[config.mk]
export PLATFORM = asap7
export DESIGN_NAME = p18_sprite_engine_flat
export DESIGN_NICKNAME = d
export VERILOG_FILES = /design/src/rtl/p18_vga_pkg.sv /design/src/rtl/p18_sprite_engine_if.sv /design/src/rtl/p18_sprite_rom.sv /design/src/rtl/p18_sprite_engine.sv /design/src/flat_wrapper.sv
export SDC_FILE = /design/constraint.sdc
export NUM_CORES = 1
export LEC_CHECK = 0
export BUFFER_PORTS_ARGS = -buffer_cell BUFx2_ASAP7_75t_R
export CORE_ASPECT_RATIO = 1.4
export CORE_MARGIN = 1
export CORE_UTILIZATION = 29
export CORNER = WC
export CTS_BUF_LIST = BUFx8_ASAP7_75t_R
export DETAILED_ROUTE_END_ITERATION = 10
export PLACE_DENSITY = 0.54
export SYNTH_ARGS = -nofsm -noshare
export SYNTH_HDL_FRONTEND = slang
export SYNTH_SLANG_ARGS = --single-unit
[constraint.sdc]
# times in ps, capacitances in fF
create_clock -name clk -period 1820 [get_ports clk]
set_clock_uncertainty 20 [all_clocks]
set_input_delay 455 -clock clk [delete_from_list [all_inputs] [get_ports clk]]
set_output_delay 455 -clock clk [all_outputs]
set_load 10 [all_outputs]
[src/rtl/p18_vga_pkg.sv]
// Shared VGA constants for the pixel stage: field size, sprite size,
// RGB bit layout and the fixed sprite palette.
package p18_vga_pkg;

  localparam int unsigned HRES_DEF = 640;
  localparam int unsigned VRES_DEF = 480;
  localparam int unsigned SPR_SIZE = 16;

  localparam int unsigned RGB_W = 6;
  localparam int unsigned R_LSB = 4;
  localparam int unsigned G_LSB = 2;
  localparam int unsigned B_LSB = 0;

  typedef logic [RGB_W-1:0] rgb_t;

  typedef enum logic {
    DIR_POS = 1'b0,  // right / down
    DIR_NEG = 1'b1   // left / up
  } dir_e;

  function automatic rgb_t pack_rgb(input logic [1:0] r, input logic [1:0] g,
                                    input logic [1:0] b);
    rgb_t c;
    c = '0;
    c[R_LSB +: 2] = r;
    c[G_LSB +: 2] = g;
    c[B_LSB +: 2] = b;
    return c;
  endfunction

  // None of these equals the default background 6'b000001.
  function automatic rgb_t palette(input logic [2:0] idx);
    rgb_t c;
    unique case (idx)
      3'd0:    c = pack_rgb(2'd3, 2'd0, 2'd0);
      3'd1:    c = pack_rgb(2'd0, 2'd3, 2'd0);
      3'd2:    c = pack_rgb(2'd0, 2'd0, 2'd3);
      3'd3:    c = pack_rgb(2'd3, 2'd3, 2'd3);
      3'd4:    c = pack_rgb(2'd3, 2'd3, 2'd0);
      3'd5:    c = pack_rgb(2'd3, 2'd0, 2'd3);
      3'd6:    c = pack_rgb(2'd0, 2'd3, 2'd3);
      default: c = pack_rgb(2'd2, 2'd2, 2'd2);
    endcase
    return c;
  endfunction

endpackage

[src/rtl/p18_sprite_engine_if.sv]
// Timing-stage inputs and VGA pin outputs of the sprite engine.
interface p18_sprite_engine_if;
  import p18_vga_pkg::*;

  logic       hsync_in;
  logic       vsync_in;
  logic [9:0] hpos;
  logic [8:0] vpos;
  logic       active;
  logic       frame_pulse;
  logic       pause;
  rgb_t       rgb;
  logic       hsync;
  logic       vsync;
  logic       bounce_pulse;

  modport master (
    output hsync_in, vsync_in, hpos, vpos, active, frame_pulse, pause,
    input  rgb, hsync, vsync, bounce_pulse
  );

  modport slave (
    input  hsync_in, vsync_in, hpos, vpos, active, frame_pulse, pause,
    output rgb, hsync, vsync, bounce_pulse
  );
endinterface

[src/rtl/p18_sprite_rom.sv]
// 16x16 monochrome sprite art: 1-pixel border plus a filled 8x8 centre.
module p18_sprite_rom (
  input  logic [3:0] row,
  input  logic [3:0] col,
  output logic       pix
);
  logic border;
  logic centre;

  always_comb begin
    border = (row == 4'd0) || (row == 4'd15) || (col == 4'd0) || (col == 4'd15);
    centre = (row >= 4'd4) && (row <= 4'd11) && (col >= 4'd4) && (col <= 4'd11);
    pix    = border || centre;
  end
endmodule

[src/rtl/p18_sprite_engine.sv]
// Bouncing 16x16 sprite overlay on the VGA raster with a 2-cycle pixel
// pipeline; syncs travel through the same pipeline so they stay aligned.
module p18_sprite_engine
  import p18_vga_pkg::*;
#(
  parameter int unsigned HRES   = HRES_DEF,
  parameter int unsigned VRES   = VRES_DEF,
  parameter int unsigned SPEED  = 2,
  parameter int unsigned INIT_X = 100,
  parameter int unsigned INIT_Y = 50,
  parameter rgb_t        BG_RGB = 6'b000001
) (
  input  logic                clk,
  input  logic                nRst,
  p18_sprite_engine_if.slave  vif
);

  localparam logic [9:0] X_MAX  = 10'(HRES - SPR_SIZE);
  localparam logic [8:0] Y_MAX  = 9'(VRES - SPR_SIZE);
  localparam logic [9:0] SPD_X  = 10'(SPEED);
  localparam logic [8:0] SPD_Y  = 9'(SPEED);
  localparam logic [9:0] X_INIT = 10'(INIT_X);
  localparam logic [8:0] Y_INIT = 9'(INIT_Y);

  logic [9:0] spr_x_q, spr_x_d;
  logic [8:0] spr_y_q, spr_y_d;
  dir_e       dir_x_q, dir_x_d;
  dir_e       dir_y_q, dir_y_d;
  logic [2:0] col_idx_q, col_idx_d;
  logic       bounce_q, bounce_d;

  logic       hit1_q, hit1_d;
  logic [3:0] dx1_q, dx1_d;
  logic [3:0] dy1_q, dy1_d;
  logic       act1_q, act1_d;
  logic       hs1_q, hs1_d;
  logic       vs1_q, vs1_d;

  rgb_t       rgb_q, rgb_d;
  logic       hs_q, hs_d;
  logic       vs_q, vs_d;

  logic [10:0] x_sum;
  logic [9:0]  y_sum;
  logic [9:0]  dx;
  logic [8:0]  dy;
  logic        bounce_x;
  logic        bounce_y;
  logic        pix;

  p18_sprite_rom u_rom (
    .row (dy1_q),
    .col (dx1_q),
    .pix (pix)
  );

  always_comb begin
    spr_x_d   = spr_x_q;
    spr_y_d   = spr_y_q;
    dir_x_d   = dir_x_q;
    dir_y_d   = dir_y_q;
    bounce_x  = 1'b0;
    bounce_y  = 1'b0;
    x_sum     = {1'b0, spr_x_q} + {1'b0, SPD_X};
    y_sum     = {1'b0, spr_y_q} + {1'b0, SPD_Y};

    if (vif.frame_pulse && !vif.pause) begin
      if (dir_x_q == DIR_POS) begin
        if (x_sum >= {1'b0, X_MAX}) begin
          spr_x_d  = X_MAX;
          dir_x_d  = DIR_NEG;
          bounce_x = 1'b1;
        end else begin
          spr_x_d = x_sum[9:0];
        end
      end else if (spr_x_q <= SPD_X) begin
        spr_x_d  = '0;
        dir_x_d  = DIR_POS;
        bounce_x = 1'b1;
      end else begin
        spr_x_d = spr_x_q - SPD_X;
      end

      if (dir_y_q == DIR_POS) begin
        if (y_sum >= {1'b0, Y_MAX}) begin
          spr_y_d  = Y_MAX;
          dir_y_d  = DIR_NEG;
          bounce_y = 1'b1;
        end else begin
          spr_y_d = y_sum[8:0];
        end
      end else if (spr_y_q <= SPD_Y) begin
        spr_y_d  = '0;
        dir_y_d  = DIR_POS;
        bounce_y = 1'b1;
      end else begin
        spr_y_d = spr_y_q - SPD_Y;
      end
    end

    // A corner hit bounces both axes but advances the colour only once.
    bounce_d  = bounce_x || bounce_y;
    col_idx_d = col_idx_q + {2'b00, bounce_d};

    // Pixels left of / above the sprite wrap to large offsets and miss.
    dx     = vif.hpos - spr_x_q;
    dy     = vif.vpos - spr_y_q;
    hit1_d = (dx[9:4] == '0) && (dy[8:4] == '0);
    dx1_d  = dx[3:0];
    dy1_d  = dy[3:0];
    act1_d = vif.active;
    hs1_d  = vif.hsync_in;
    vs1_d  = vif.vsync_in;

    if (!act1_q) begin
      rgb_d = '0;
    end else if (hit1_q && pix) begin
      rgb_d = palette(col_idx_q);
    end else begin
      rgb_d = BG_RGB;
    end
    hs_d = hs1_q;
    vs_d = vs1_q;
  end

  always_ff @(posedge clk or negedge nRst) begin
    if (!nRst) begin
      spr_x_q   <= X_INIT;
      spr_y_q   <= Y_INIT;
      dir_x_q   <= DIR_POS;
      dir_y_q   <= DIR_POS;
      col_idx_q <= '0;
      bounce_q  <= 1'b0;
      hit1_q    <= 1'b0;
      dx1_q     <= '0;
      dy1_q     <= '0;
      act1_q    <= 1'b0;
      hs1_q     <= 1'b1;
      vs1_q     <= 1'b1;
      rgb_q     <= '0;
      hs_q      <= 1'b1;
      vs_q      <= 1'b1;
    end else begin
      spr_x_q   <= spr_x_d;
      spr_y_q   <= spr_y_d;
      dir_x_q   <= dir_x_d;
      dir_y_q   <= dir_y_d;
      col_idx_q <= col_idx_d;
      bounce_q  <= bounce_d;
      hit1_q    <= hit1_d;
      dx1_q     <= dx1_d;
      dy1_q     <= dy1_d;
      act1_q    <= act1_d;
      hs1_q     <= hs1_d;
      vs1_q     <= vs1_d;
      rgb_q     <= rgb_d;
      hs_q      <= hs_d;
      vs_q      <= vs_d;
    end
  end

  assign vif.rgb          = rgb_q;
  assign vif.hsync        = hs_q;
  assign vif.vsync        = vs_q;
  assign vif.bounce_pulse = bounce_q;

endmodule

[src/flat_wrapper.sv]
// flat-port wrapper written by rule: the top's interface ports become plain ports
module p18_sprite_engine_flat import p18_vga_pkg::*;
#(
  parameter int unsigned HRES   = HRES_DEF,
  parameter int unsigned VRES   = VRES_DEF,
  parameter int unsigned SPEED  = 2,
  parameter int unsigned INIT_X = 100,
  parameter int unsigned INIT_Y = 50,
  parameter rgb_t        BG_RGB = 6'b000001
)
  (clk, nRst, vif_hsync_in, vif_vsync_in, vif_hpos, vif_vpos, vif_active, vif_frame_pulse, vif_pause, vif_rgb, vif_hsync, vif_vsync, vif_bounce_pulse);
  p18_sprite_engine_if vif_i ();
  input  logic clk;
  input  logic nRst;
  input wire logic [$bits(vif_i.hsync_in)-1:0] vif_hsync_in;
  input wire logic [$bits(vif_i.vsync_in)-1:0] vif_vsync_in;
  input wire logic [$bits(vif_i.hpos)-1:0] vif_hpos;
  input wire logic [$bits(vif_i.vpos)-1:0] vif_vpos;
  input wire logic [$bits(vif_i.active)-1:0] vif_active;
  input wire logic [$bits(vif_i.frame_pulse)-1:0] vif_frame_pulse;
  input wire logic [$bits(vif_i.pause)-1:0] vif_pause;
  output wire logic [$bits(vif_i.rgb)-1:0] vif_rgb;
  output wire logic [$bits(vif_i.hsync)-1:0] vif_hsync;
  output wire logic [$bits(vif_i.vsync)-1:0] vif_vsync;
  output wire logic [$bits(vif_i.bounce_pulse)-1:0] vif_bounce_pulse;
  assign vif_i.hsync_in = vif_hsync_in;
  assign vif_i.vsync_in = vif_vsync_in;
  assign vif_i.hpos = vif_hpos;
  assign vif_i.vpos = vif_vpos;
  assign vif_i.active = vif_active;
  assign vif_i.frame_pulse = vif_frame_pulse;
  assign vif_i.pause = vif_pause;
  assign vif_rgb = vif_i.rgb;
  assign vif_hsync = vif_i.hsync;
  assign vif_vsync = vif_i.vsync;
  assign vif_bounce_pulse = vif_i.bounce_pulse;
  p18_sprite_engine #(.HRES(HRES), .VRES(VRES), .SPEED(SPEED), .INIT_X(INIT_X), .INIT_Y(INIT_Y), .BG_RGB(BG_RGB)) u_core (.clk(clk), .nRst(nRst), .vif(vif_i));
endmodule
# --- Word-level counts from Yosys, hierarchy flattened ---
# Index checks and enable logic that the tools add are counted.
word_totals:
  ff_bits: 45
  inputBits: 26
  wordCells: 76
op_classes:
  add_sub_neg: 7
  order_cmp: 8
  muxes: 21
  eq_ne: 8
  reduce_logical: 17
ops:
  columns: ["operator", "count"]
  rows:
  - ["$pmux 6 s7", 1]
  - ["$mux 10", 3]
  - ["$mux 9", 3]
  - ["$mux 1", 12]
  - ["$mux 6", 2]
  - ["$add 10x2->11 const B", 1]
  - ["$ge 11x10->1 const B", 1]
  - ["$add 9x2->10 const B", 1]
  - ["$ge 10x9->1 const B", 1]
  - ["$le 10x2->1 const B", 1]
  - ["$sub 10x10->10", 1]
  - ["$sub 10x2->10 const B", 1]
  - ["$eq 3x3->1 const B", 3]
  - ["$le 9x2->1 const B", 1]
  - ["$sub 9x2->9 const B", 1]
  - ["$sub 9x9->9", 1]
  - ["$eq 4x4->1 const B", 2]
  - ["$ge 4x3->1 const B", 2]
  - ["$le 4x4->1 const B", 2]
  - ["$logic_not 4->1", 2]
  - ["$eq 3x2->1 const B", 2]
  - ["$logic_and 1x1->1", 6]
  - ["$logic_not 6->1", 1]
  - ["$logic_not 5->1", 1]
  - ["other kinds (5)", 9]

# --- Longest topological paths before layout ---
# Gate-level depths: netlist (run 1).
logic_depth:
  word_depth: 8
  ltp_mapped: 14
  ltp_nobuf: 12

# --- Cells and area by module ---
# A second synthesis (run 1) with hierarchy kept.
hier_totals:
  hier_cells: 379
  hier_area_um2: 49.572
modules_own_cells:
  columns: ["module", "instances", "area_each_um2", "seq_area_each_um2", "cells_per_inst"]
  rows:
  - ["p18_sprite_engine", 1, 48.449, 16.300, 368]
  - ["p18_sprite_rom", 1, 1.123, 0.000, 11]

# --- Least setup slack after synthesis (run 1) ---
# Ideal clock, no wire load.
synth_timing:
  path_type: "input-to-reg"
  start: "input vif_vpos[1]"
  end: "register u_core.hit1_q"
  required_ps: 1763.8
  path_stages: 13
  t_arrival_ps: 1009.5
  setup_ps: 36.2
  path_slack_ps: 754.4
  cell_sequence: "INVx1 FAx1 MAJx2 MAJx2 AO32x1 BUFx2 FAx1 XNOR2x2 XNOR2x2 AND5x1 AND4x1 OA211x2 AND4x1"
synth_via:
  elab_chain_cells: 3
synth_rtl:
  columns: ["element", "line", "text"]
  rows:
  - ["start, declared", "flat_wrapper.sv:18", "input wire logic [$bits(vif_i.vpos)-1:0] vif_vpos;"]
  - ["$sub 9x9->9", "p18_sprite_engine.sv:107", "dy = vif.vpos - spr_y_q;"]
  - ["$logic_not 5->1", "p18_sprite_engine.sv:108", "hit1_d = (dx[9:4] == '0) && (dy[8:4] == '0);"]
  - ["$logic_and 1x1->1", "p18_sprite_engine.sv:108", null]
  - ["net u_core.hit1_d", "p18_sprite_engine.sv:32", "logic hit1_q, hit1_d;"]
  - ["end signal, assigned", "p18_sprite_engine.sv:150", "hit1_q <= hit1_d;"]
  - ["end, declared", "p18_sprite_engine.sv:32", null]
# The timed path passes the listed nets, and every way through them passes these cells.
# A chain may end at the register's enable or synchronous reset.

# --- Final worst setup path (run 1) ---
# Ends and elaborated chain as after synthesis.

==> flow_summary.toml, run 1 <==
[run_status]
status = "finished clean"

[finish]
drive_gt1_frac = 0.3373
fin_nets = 449
syn_to_final_growth_pct = 14.15
final_core_utilization = 0.3396
num_antenna_cells = 0

[hold_path]
hp-start = "u_core.hs1_q"
hp-class = "reg2reg"

[synth]
synth_cell_types = 38
synthFlopType = "DFFASRHQNx1"
netlist_area_um2 = 47.72
syn_inst = 358
synth_simple_gate_area_frac = 0.2059
ys_warn_count = 1
seq_area_frac_synth = 0.3416
yosys.area_share.xor_xnor = 0.1079
yosys.area.top_type = "DFFASRHQNx1"
synth_fa_ha_area_frac = 0.04766
synth.most_common_cell = "INVx1"
synth_comb_area_leader = "compound AO/OA/AOI/OAI gates"
synth_compound_area_frac = 0.2093
async_reset_ff_frac = 1.000
synth_seq_cells = 43
synth.top_cells.by_count = "45 x INVx1, 43 x DFFASRHQNx1, 24 x AO21x1"
postSynthAreaPerCell_um2 = 0.1333
synth_top_area_frac = 0.3416
ys_top_cells_by_area = "DFFASRHQNx1 34%, XOR2x2 5.4%, XNOR2x2 5.0%"

[clocking]
cts.path.max_buffers = 2
clock_latency_ps = 70
cts_resized = 0
cts_setup_buffers = 0
cts_root_buf = "BUFx8"
cts.sinks = 43
htree_levels = 2
cts_hold_buf = 0
clk_pin_slew_ps = 26
cts_tree = "done"
cts_inserted_buffers = 5

[sta]
fmax_mhz = 981.3
period_share = 0.5599
setup_tns_ps = 0
setup_viol = 0
tightest_slew_ps = 219.2
slew_headroom = 0.3149
finalHoldViolCount = 0
period_minus_slack_ps = 1019
drv_slew = 0
rsz0062_at_grt = "no"

[floorplanning]
start_util = 0.2975
num_rows = 55
die_x_um = 12.84
die_y_um = 17.18
io_pins = 35
core_region_area_um2 = 160.4
dieArea_um2 = 220.6

[detailed_routing]
via_count = 3321
avgRoutedWirePerCell_um = 1.780
detail-route-antenna-nets = 0
wirelength_um = 940
firstDrtPassIters = 3
viasPerCell = 6.290
drtIter0Drc = 70
drcViolationCount = 0

[critical_path]
worstPathArrival_ps = 1040
crit_path_max_incr_delay_ps = 67
reg2reg_from = "u_core.spr_y_q[1]"
r2r_cells = 12
endpoint = "u_core.hit1_q"
critical_path_peak_fanout = 3
crit_path_start_kind = "input pin"
slowest_stage = "XNOR2x2"
startpoint = "vif_vpos[1]"
worst_ep_required_time_ps = 1841
criticalPathCategory = "in2reg"
r2r_end = "u_core.hit1_q"
r2r_slack_ps = 1010
endpoint_kind = "flip-flop"
crit_chain = "BUFx2, INVx1, FAx1, MAJx2, MAJx2, AO32x1, FAx1, XNOR2x2, XNOR2x2, AND5x1, AND4x1, OA211x2, AND4x1"

[global_routing]
grt_first_pass_wirelength_mm = 1.552
grt_pass1_vias = 3300
grt_max_degree = 31
grt_util_all_layers = 0.05325
gr-total-overflow = 0

[placed_design]
dp.final_hpwl_um = 733.1
numPortBuffers = 34
place.gp.congestion = 0.5126

[power]
intPower_mw = 0.05620
peakVddDrop_uv = 526.9
power.density_mw_per_mm2 = 1664
p_sw_mw = 0.03390
clkPwrFrac = 0.182
sw_frac_of_total = 0.3741
p_leak_nw = 524.5
pwr-share-seq = 0.369
power_frac_comb = 0.448

[job]
drv_cap = 0
through the flow:
| step | total power, mW | hold WS, ps | worst slack (ps) | std cells | area [µm²] |
|---|---|---|---|---|---|
| global placement | 0.07399 | 48.11 | 732.8 | 520 | 53.30 |
| floorplan | 0.07113 | 47.23 | 754.4 | 401 | 49.60 |
| finish | 0.09062 | 47.57 | 800.9 | 528 | 54.47 |
| CTS | 0.09146 | 48.07 | 801.8 | 528 | 54.47 |
| detailed placement | 0.07460 | 48.13 | 723.6 | 520 | 53.30 |
| global route | 0.09426 | 53.27 | 787.6 | 528 | 54.47 |
registers in the layout, indices dropped and copies added (netlist names), 3 cells and up:
| signal | cells |
|---|---|
| u_core.dy1_q | 4 |
| u_core.dx1_q | 4 |
| u_core.spr_y_q | 8 |
| u_core.col_idx_q | 3 |
| u_core.spr_x_q | 9 |
| u_core.vif.rgb | 6 |
placed cells by master, fill, tap and decap left out, drive strengths merged, types with 17 or more instances in the layout:
master / count
INV: 48
BUF: 41
OR3: 19
AND2: 19
AO21: 25
TIEHI: 43
DFFASRHQN: 43
AND3: 17
how the worst min path moves through the flow:
stage / to / slack [ps] / cells past startpoint
finish: u_core.vif.hsync / 48 / 1
global route: u_core.vif.hsync / 53 / 1
CTS: u_core.vif.hsync / 48 / 1
detailed placement: u_core.vif.hsync / 48 / 1
global placement: u_core.vif.hsync / 48 / 1
floorplan: u_core.vif.hsync / 47 / 1
per-layer routing:
layer,wire (µm),share of wire,track usage,vias to the layer above
M7,0,0,0,-
M6,0,0,0,0
M5,33,0.035,0.01825,0
M4,48,0.051,0.009237,25
M3,549,0.58,0.1279,136
M2,309,0.33,0.09866,1865
M1,-,-,-,1295
layout make-up:
type | instances | area [µm²]
clock inverter | 3 | 0.2916
timing repair buffer | 36 | 2.624
inverter | 45 | 1.968
fill | 804 | 105.9
clock buffer | 5 | 0.8748
multi-input combinational | 241 | 27.24
sequential | 43 | 16.30
tap | 110 | 3.208
tie | 45 | 1.968
critical path: cells and delay by family:
family | cells | cell delay, ps
adders and majority gates | 4 | 192
and+or+nand+nor | 3 | 148
xor gates and xnor gates | 2 | 109
AOI/OAI and AO/OA | 2 | 91
buffers and inverters | 2 | 43
logic make-up after synthesis:
group	Yosys count
AO/OA/AOI/OAI	89
XOR/XNOR	32
adder cells (fa/ha/maj)	14
buffers and inverters	72
flip-flops	43
other	2
AND/OR/NAND/NOR	106
power groups by stage:
stage               clock network (mW)  logic, mW  registers, mW
floorplan                            0     0.0438         0.0273
global placement                     0     0.0403         0.0337
detailed placement                   0     0.0407         0.0339
CTS                             0.0172     0.0408         0.0334
global route                    0.0177     0.0426         0.0340
finish                          0.0165     0.0406         0.0335
(Power assumes the default switching activity.)
==> inputs of run 2 (changes only) <==
PLACE_DENSITY = 0.56   (was 0.54)
clock period = 926 ps   (was 1820 ps; I/O delays follow)
==> run 2 against run 1 <==
Register-to-register slack got worse by 820 ps. Wire length up 2.4%. Design area about the same. Utilization hardly changed. Combinational power rose by 99%. Critical path type unchanged. Die area did not move. Global-route usage increased by 0.15 points. Via count rose by 1.1%.
==> flow_summary.toml, run 2 (same netlist as run 1, synthesis figures left out) <==
[run_status]
status = "finished clean"

[detailed_routing]
routed-wl-m3_um = 564
detail-route-antenna-nets = 0
wirelength_um = 963
via_count = 3359
wl_m2_um = 312
wl_m4_um = 53
avgRoutedWirePerCell_um = 1.820
drcViolationCount = 0
drtIter0Drc = 145
firstDrtPassIters = 4
viasPerCell = 6.350

[global_routing]
grt_util_all_layers = 0.05480
grt_max_degree = 29
grt_pass1_vias = 3248
gr-total-overflow = 0
grt_first_pass_wirelength_mm = 1.572

[finish]
fin_nets = 450
largest_register = "u_core.spr_x_q"
fill_cells = 803
syn_to_final_growth_pct = 14.18
largest_reg_flops = 9
multi_input_area_um2 = 27.24
final_common_cell = "INVx1"
num_antenna_cells = 0
regArea_um2 = 16.30
drive_gt1_frac = 0.3389
final_cell_mix = "45 x INVx1, 43 x DFFASRHQNx1, 43 x TIEHIx1, 37 x BUFx2, 24 x AO21x1"

[clocking]
cts_root_buf = "BUFx8"
clock_latency_ps = 71
cts_inserted_buffers = 5
cts.path.max_buffers = 2
cts_resized = 0
cts_hold_buf = 0
htree_levels = 2
clk_pin_slew_ps = 24
cts.sinks = 43
cts_setup_buffers = 0
cts_tree = "done"

[sta]
period_share = 0.8517
tightest_slew_ps = 218.6
setup_viol = 0
rsz0062_at_grt = "no"
slew_headroom = 0.3168
period_minus_slack_ps = 788.7
finalHoldViolCount = 0
setup_tns_ps = 0
fmax_mhz = 1268
drv_slew = 0

[critical_path]
startpoint = "vif_vpos[1]"
crit_path_max_incr_delay_ps = 66
criticalPathCategory = "in2reg"
critPathTopFamily = "adder cells"
slowest_stage = "XNOR2x2"
crit_path_start_kind = "input pin"
reg2reg_from = "u_core.spr_y_q[1]"
endpoint_kind = "flip-flop"
worst_ep_required_time_ps = 945
critical_path_peak_fanout = 3
worstPathArrival_ps = 808
path_buf_inv = 2
crit_chain = "BUFx2, INVx1, FAx1, MAJx2, MAJx2, AO32x1, FAx1, XNOR2x2, XNOR2x2, AND5x1, AND4x1, OA211x2, AND4x1"

[floorplanning]
die_x_um = 12.84
dieArea_um2 = 220.6
start_util = 0.2975
num_rows = 55
io_pins = 35
core_region_area_um2 = 160.4
die_y_um = 17.18

[power]
p_leak_nw = 524.0
power_mw = 0.1774
power.density_mw_per_mm2 = 3257
peakVddDrop_uv = 1424

[hold_path]
hp-class = "reg2reg"
hp-start = "u_core.vs1_q"

[placed_design]
place.gp.congestion = 0.5101
numPortBuffers = 34
dp.final_hpwl_um = 745.5

[job]
drv_cap = 0
-- run 2: changes by cell type in the layout (fill, tap and decap cells not counted) --
cell,delta
INVx2,+1
INVx5,-1
INVx4,-1
BUFx2,+1
INVx3,+1
-- run 2: worst paths after layout --
kind,end,slack (ps),depth (start not counted)
min in group asynchronous,u_core.spr_x_q[3],179,1
worst max-delay path,u_core.hit1_q,137,13
worst min register to register,u_core.vif.vsync,48,1
max in group asynchronous,u_core.spr_y_q[4],516,2
worst max register to register,u_core.hit1_q,192,12
worst min-delay path,u_core.vif.vsync,48,1
-- run 2: layout make-up --
type,count,share of cell area
Tie cell,45,0.03613
Tap cell,110,0.05887
Multi-Input combinational cell,241,0.4999
Sequential cell,43,0.2992
Inverter,45,0.03613
Clock buffer,5,0.01606
Clock inverter,3,0.004282
Timing Repair Buffer,37,0.04950
-- run 2: worst reg2reg max path, stage by stage, from the launching register on --
cell	delay [ps]
DFFASRHQNx1	95
INVx1	42
FAx1	54
MAJx2	56
MAJx2	52
AO32x1	52
FAx1	37
XNOR2x2	66
XNOR2x2	42
AND5x1	60
AND4x1	44
OA211x2	39
AND4x1	44
-- run 2: metrics by stage --
step | std cells | setup slack, ps | util | area (µm²) | hold WS (ps)
after floorplan | 401 | 83.85 | - | 49.60 | 47.23
after global placement | 521 | 63.79 | 0.3328 | 53.38 | 48.71
after detailed placement | 521 | 59.32 | 0.3328 | 53.38 | 48.52
after CTS | 529 | 136.6 | 0.3397 | 54.49 | 48.59
after global routing | 529 | 120.0 | 0.3397 | 54.49 | 53.85
final | 529 | 137.3 | 0.3397 | 54.49 | 47.66
-- run 2: power breakdown --
group          internal (mW)  switching [mW]
Sequential            0.0466          0.0185
Clock                 0.0155          0.0157
Combinational         0.0480          0.0325
Total                  0.110          0.0667
-- run 2: metal layers --
metal	share of wire	vias to the layer above	track usage
M1	-	1297	-
M2	0.32	1899	0.1040
M3	0.59	134	0.1276
M4	0.055	29	0.01159
M5	0.034	0	0.01952
M6	0	0	0
M7	0	-	0
==> inputs of run 3 (changes only) <==
CORE_ASPECT_RATIO = 0.6   (was 1.4)
==> run 3 against run 2 <==
Combinational power rose by 0.7%. Clock power barely moved. Utilization fell by 0.78 points. Global-route usage barely moved. Wire length fell by 0.83%. Critical path depth did not move. Critical path type unchanged. Largest power group unchanged.
==> flow_summary.toml, run 3 (same netlist as run 1, synthesis figures left out) <==
[run_status]
status = "finished clean"

[finish]
num_antenna_cells = 0
final_cell_mix = "45 x INVx1, 43 x DFFASRHQNx1, 43 x TIEHIx1, 35 x BUFx2, 24 x AO21x1"
largest_reg_flops = 9
syn_to_final_growth_pct = 11.73
drive_gt1_frac = 0.3373
final_common_cell = "INVx1"
final_cells = 490
fill_cells = 757
largest_register = "u_core.spr_x_q"
fin_nets = 449

[critical_path]
startpoint = "vif_vpos[1]"
endpoint_kind = "flip-flop"
critical_path_peak_fanout = 3
reg2reg_from = "u_core.spr_y_q[1]"
crit_path_start_kind = "input pin"
worstPathArrival_ps = 814
worst_ep_required_time_ps = 948
criticalPathCategory = "in2reg"
r2r_cells = 12
r2r_slack_ps = 194
endpoint = "u_core.hit1_q"
r2r_end = "u_core.hit1_q"

[detailed_routing]
wl_m2_um = 424
via_count = 3417
wl_m4_um = 105
firstDrtPassIters = 3
drtIter0Drc = 73
viasPerCell = 6.973
routed-wl-m3_um = 404
avgRoutedWirePerCell_um = 1.949
wirelength_um = 955
detail-route-antenna-nets = 0
drcViolationCount = 0

[floorplanning]
start_util = 0.2971
io_pins = 35
num_rows = 36
dieArea_um2 = 221.5
die_x_um = 18.56
die_y_um = 11.94
core_region_area_um2 = 160.6

[sta]
period_share = 0.8556
period_minus_slack_ps = 792.3
fmax_mhz = 1262
finalHoldViolCount = 0
setup_viol = 0
setup_tns_ps = 0
slew_headroom = 0.2936
drv_slew = 0
rsz0062_at_grt = "no"
tightest_slew_ps = 226.0

[job]
drv_cap = 0

[placed_design]
dp_cells = 482
place.gp.congestion = 0.5599
dp.final_hpwl_um = 726.5
numPortBuffers = 34

[clocking]
cts_hold_buf = 0
cts_root_buf = "BUFx8"
clk_pin_slew_ps = 27
cts.path.max_buffers = 2
htree_levels = 2
cts_setup_buffers = 0
cts_inserted_buffers = 5
cts_resized = 0
cts.sinks = 43
cts_tree = "done"
clock_latency_ps = 71

[global_routing]
grt_first_pass_wirelength_mm = 1.560
grt_max_degree = 29
grt_util_all_layers = 0.05461
gr-total-overflow = 0
grt_pass1_vias = 3149

[power]
power.density_mw_per_mm2 = 3337
p_leak_nw = 523.4
peakVddDrop_uv = 1153

[hold_path]
hp-class = "reg2reg"
## run 3: changes by cell type in the layout (fill, tap and decap cells not counted), sizes merged
cell | before | now
BUF | 42 | 41
## run 3: per-layer routing
layer,GRT usage,vias to the layer above,share of wire
M6,0,0,0
M3,0.09267,195,0.42
M1,-,1296,-
M2,0.1437,1905,0.44
M7,0,-,0
M5,0.01060,0,0.021
M4,0.02152,21,0.11
## run 3: stage by stage
step | setup WS, ps | hold WS (ps) | instance area, µm² | total power [mW] | utilization
3_3_place_gp | 60.31 | 49.13 | 52.21 | 0.1458 | 0.3251
4_1_cts | 133.0 | 49.48 | 53.32 | 0.1783 | 0.3320
6_report | 133.7 | 49.16 | 53.32 | 0.1779 | 0.3320
2_1_floorplan | 83.85 | 47.23 | 49.60 | 0.1393 | -
3_5_place_dp | 54.51 | 49.37 | 52.21 | 0.1466 | 0.3251
5_1_grt | 120.1 | 51.26 | 53.32 | 0.1853 | 0.3320
## run 3: worst max-delay path, cell delays in order
cell and delay (ps):
BUFx2 24, INVx1 19, FAx1 44, MAJx2 56, MAJx2 51, AO32x1 52, FAx1 38, XNOR2x2 67
XNOR2x2 42, AND5x1 61, AND4x1 45, OA211x2 39, AND4x1 44
## run 3: final cells by class
| class | instances | area (µm²) | area share |
|---|---|---|---|
| Clock buffer | 5 | 0.8748 | 0.01641 |
| Tie cell | 45 | 1.968 | 0.03692 |
| Sequential cell | 43 | 16.30 | 0.3057 |
| Tap cell | 72 | 2.100 | 0.03938 |
| Clock inverter | 3 | 0.2333 | 0.004375 |
| Multi-Input combinational cell | 241 | 27.24 | 0.5108 |
| Inverter | 45 | 1.968 | 0.03692 |
| Timing Repair Buffer | 36 | 2.639 | 0.04949 |
## run 3: how the worst min path moves through the flow
stage                            start          endpoint  slack (ps)  depth (start not counted)
final                     u_core.hs1_q  u_core.vif.hsync          49                          1
after global routing      u_core.hs1_q  u_core.vif.hsync          51                          1
after CTS                 u_core.hs1_q  u_core.vif.hsync          49                          1
after detailed placement  u_core.hs1_q  u_core.vif.hsync          49                          1
after global placement    u_core.hs1_q  u_core.vif.hsync          49                          1
after floorplan           u_core.hs1_q  u_core.vif.hsync          47                          1
## run 3: report_power, final
group | total [mW] | switching [mW] | internal (mW)
Sequential | 0.0649 | 0.0182 | 0.0466
Clock | 0.0315 | 0.0159 | 0.0155
Combinational | 0.0815 | 0.0330 | 0.0480
Total | 0.178 | 0.0672 | 0.110
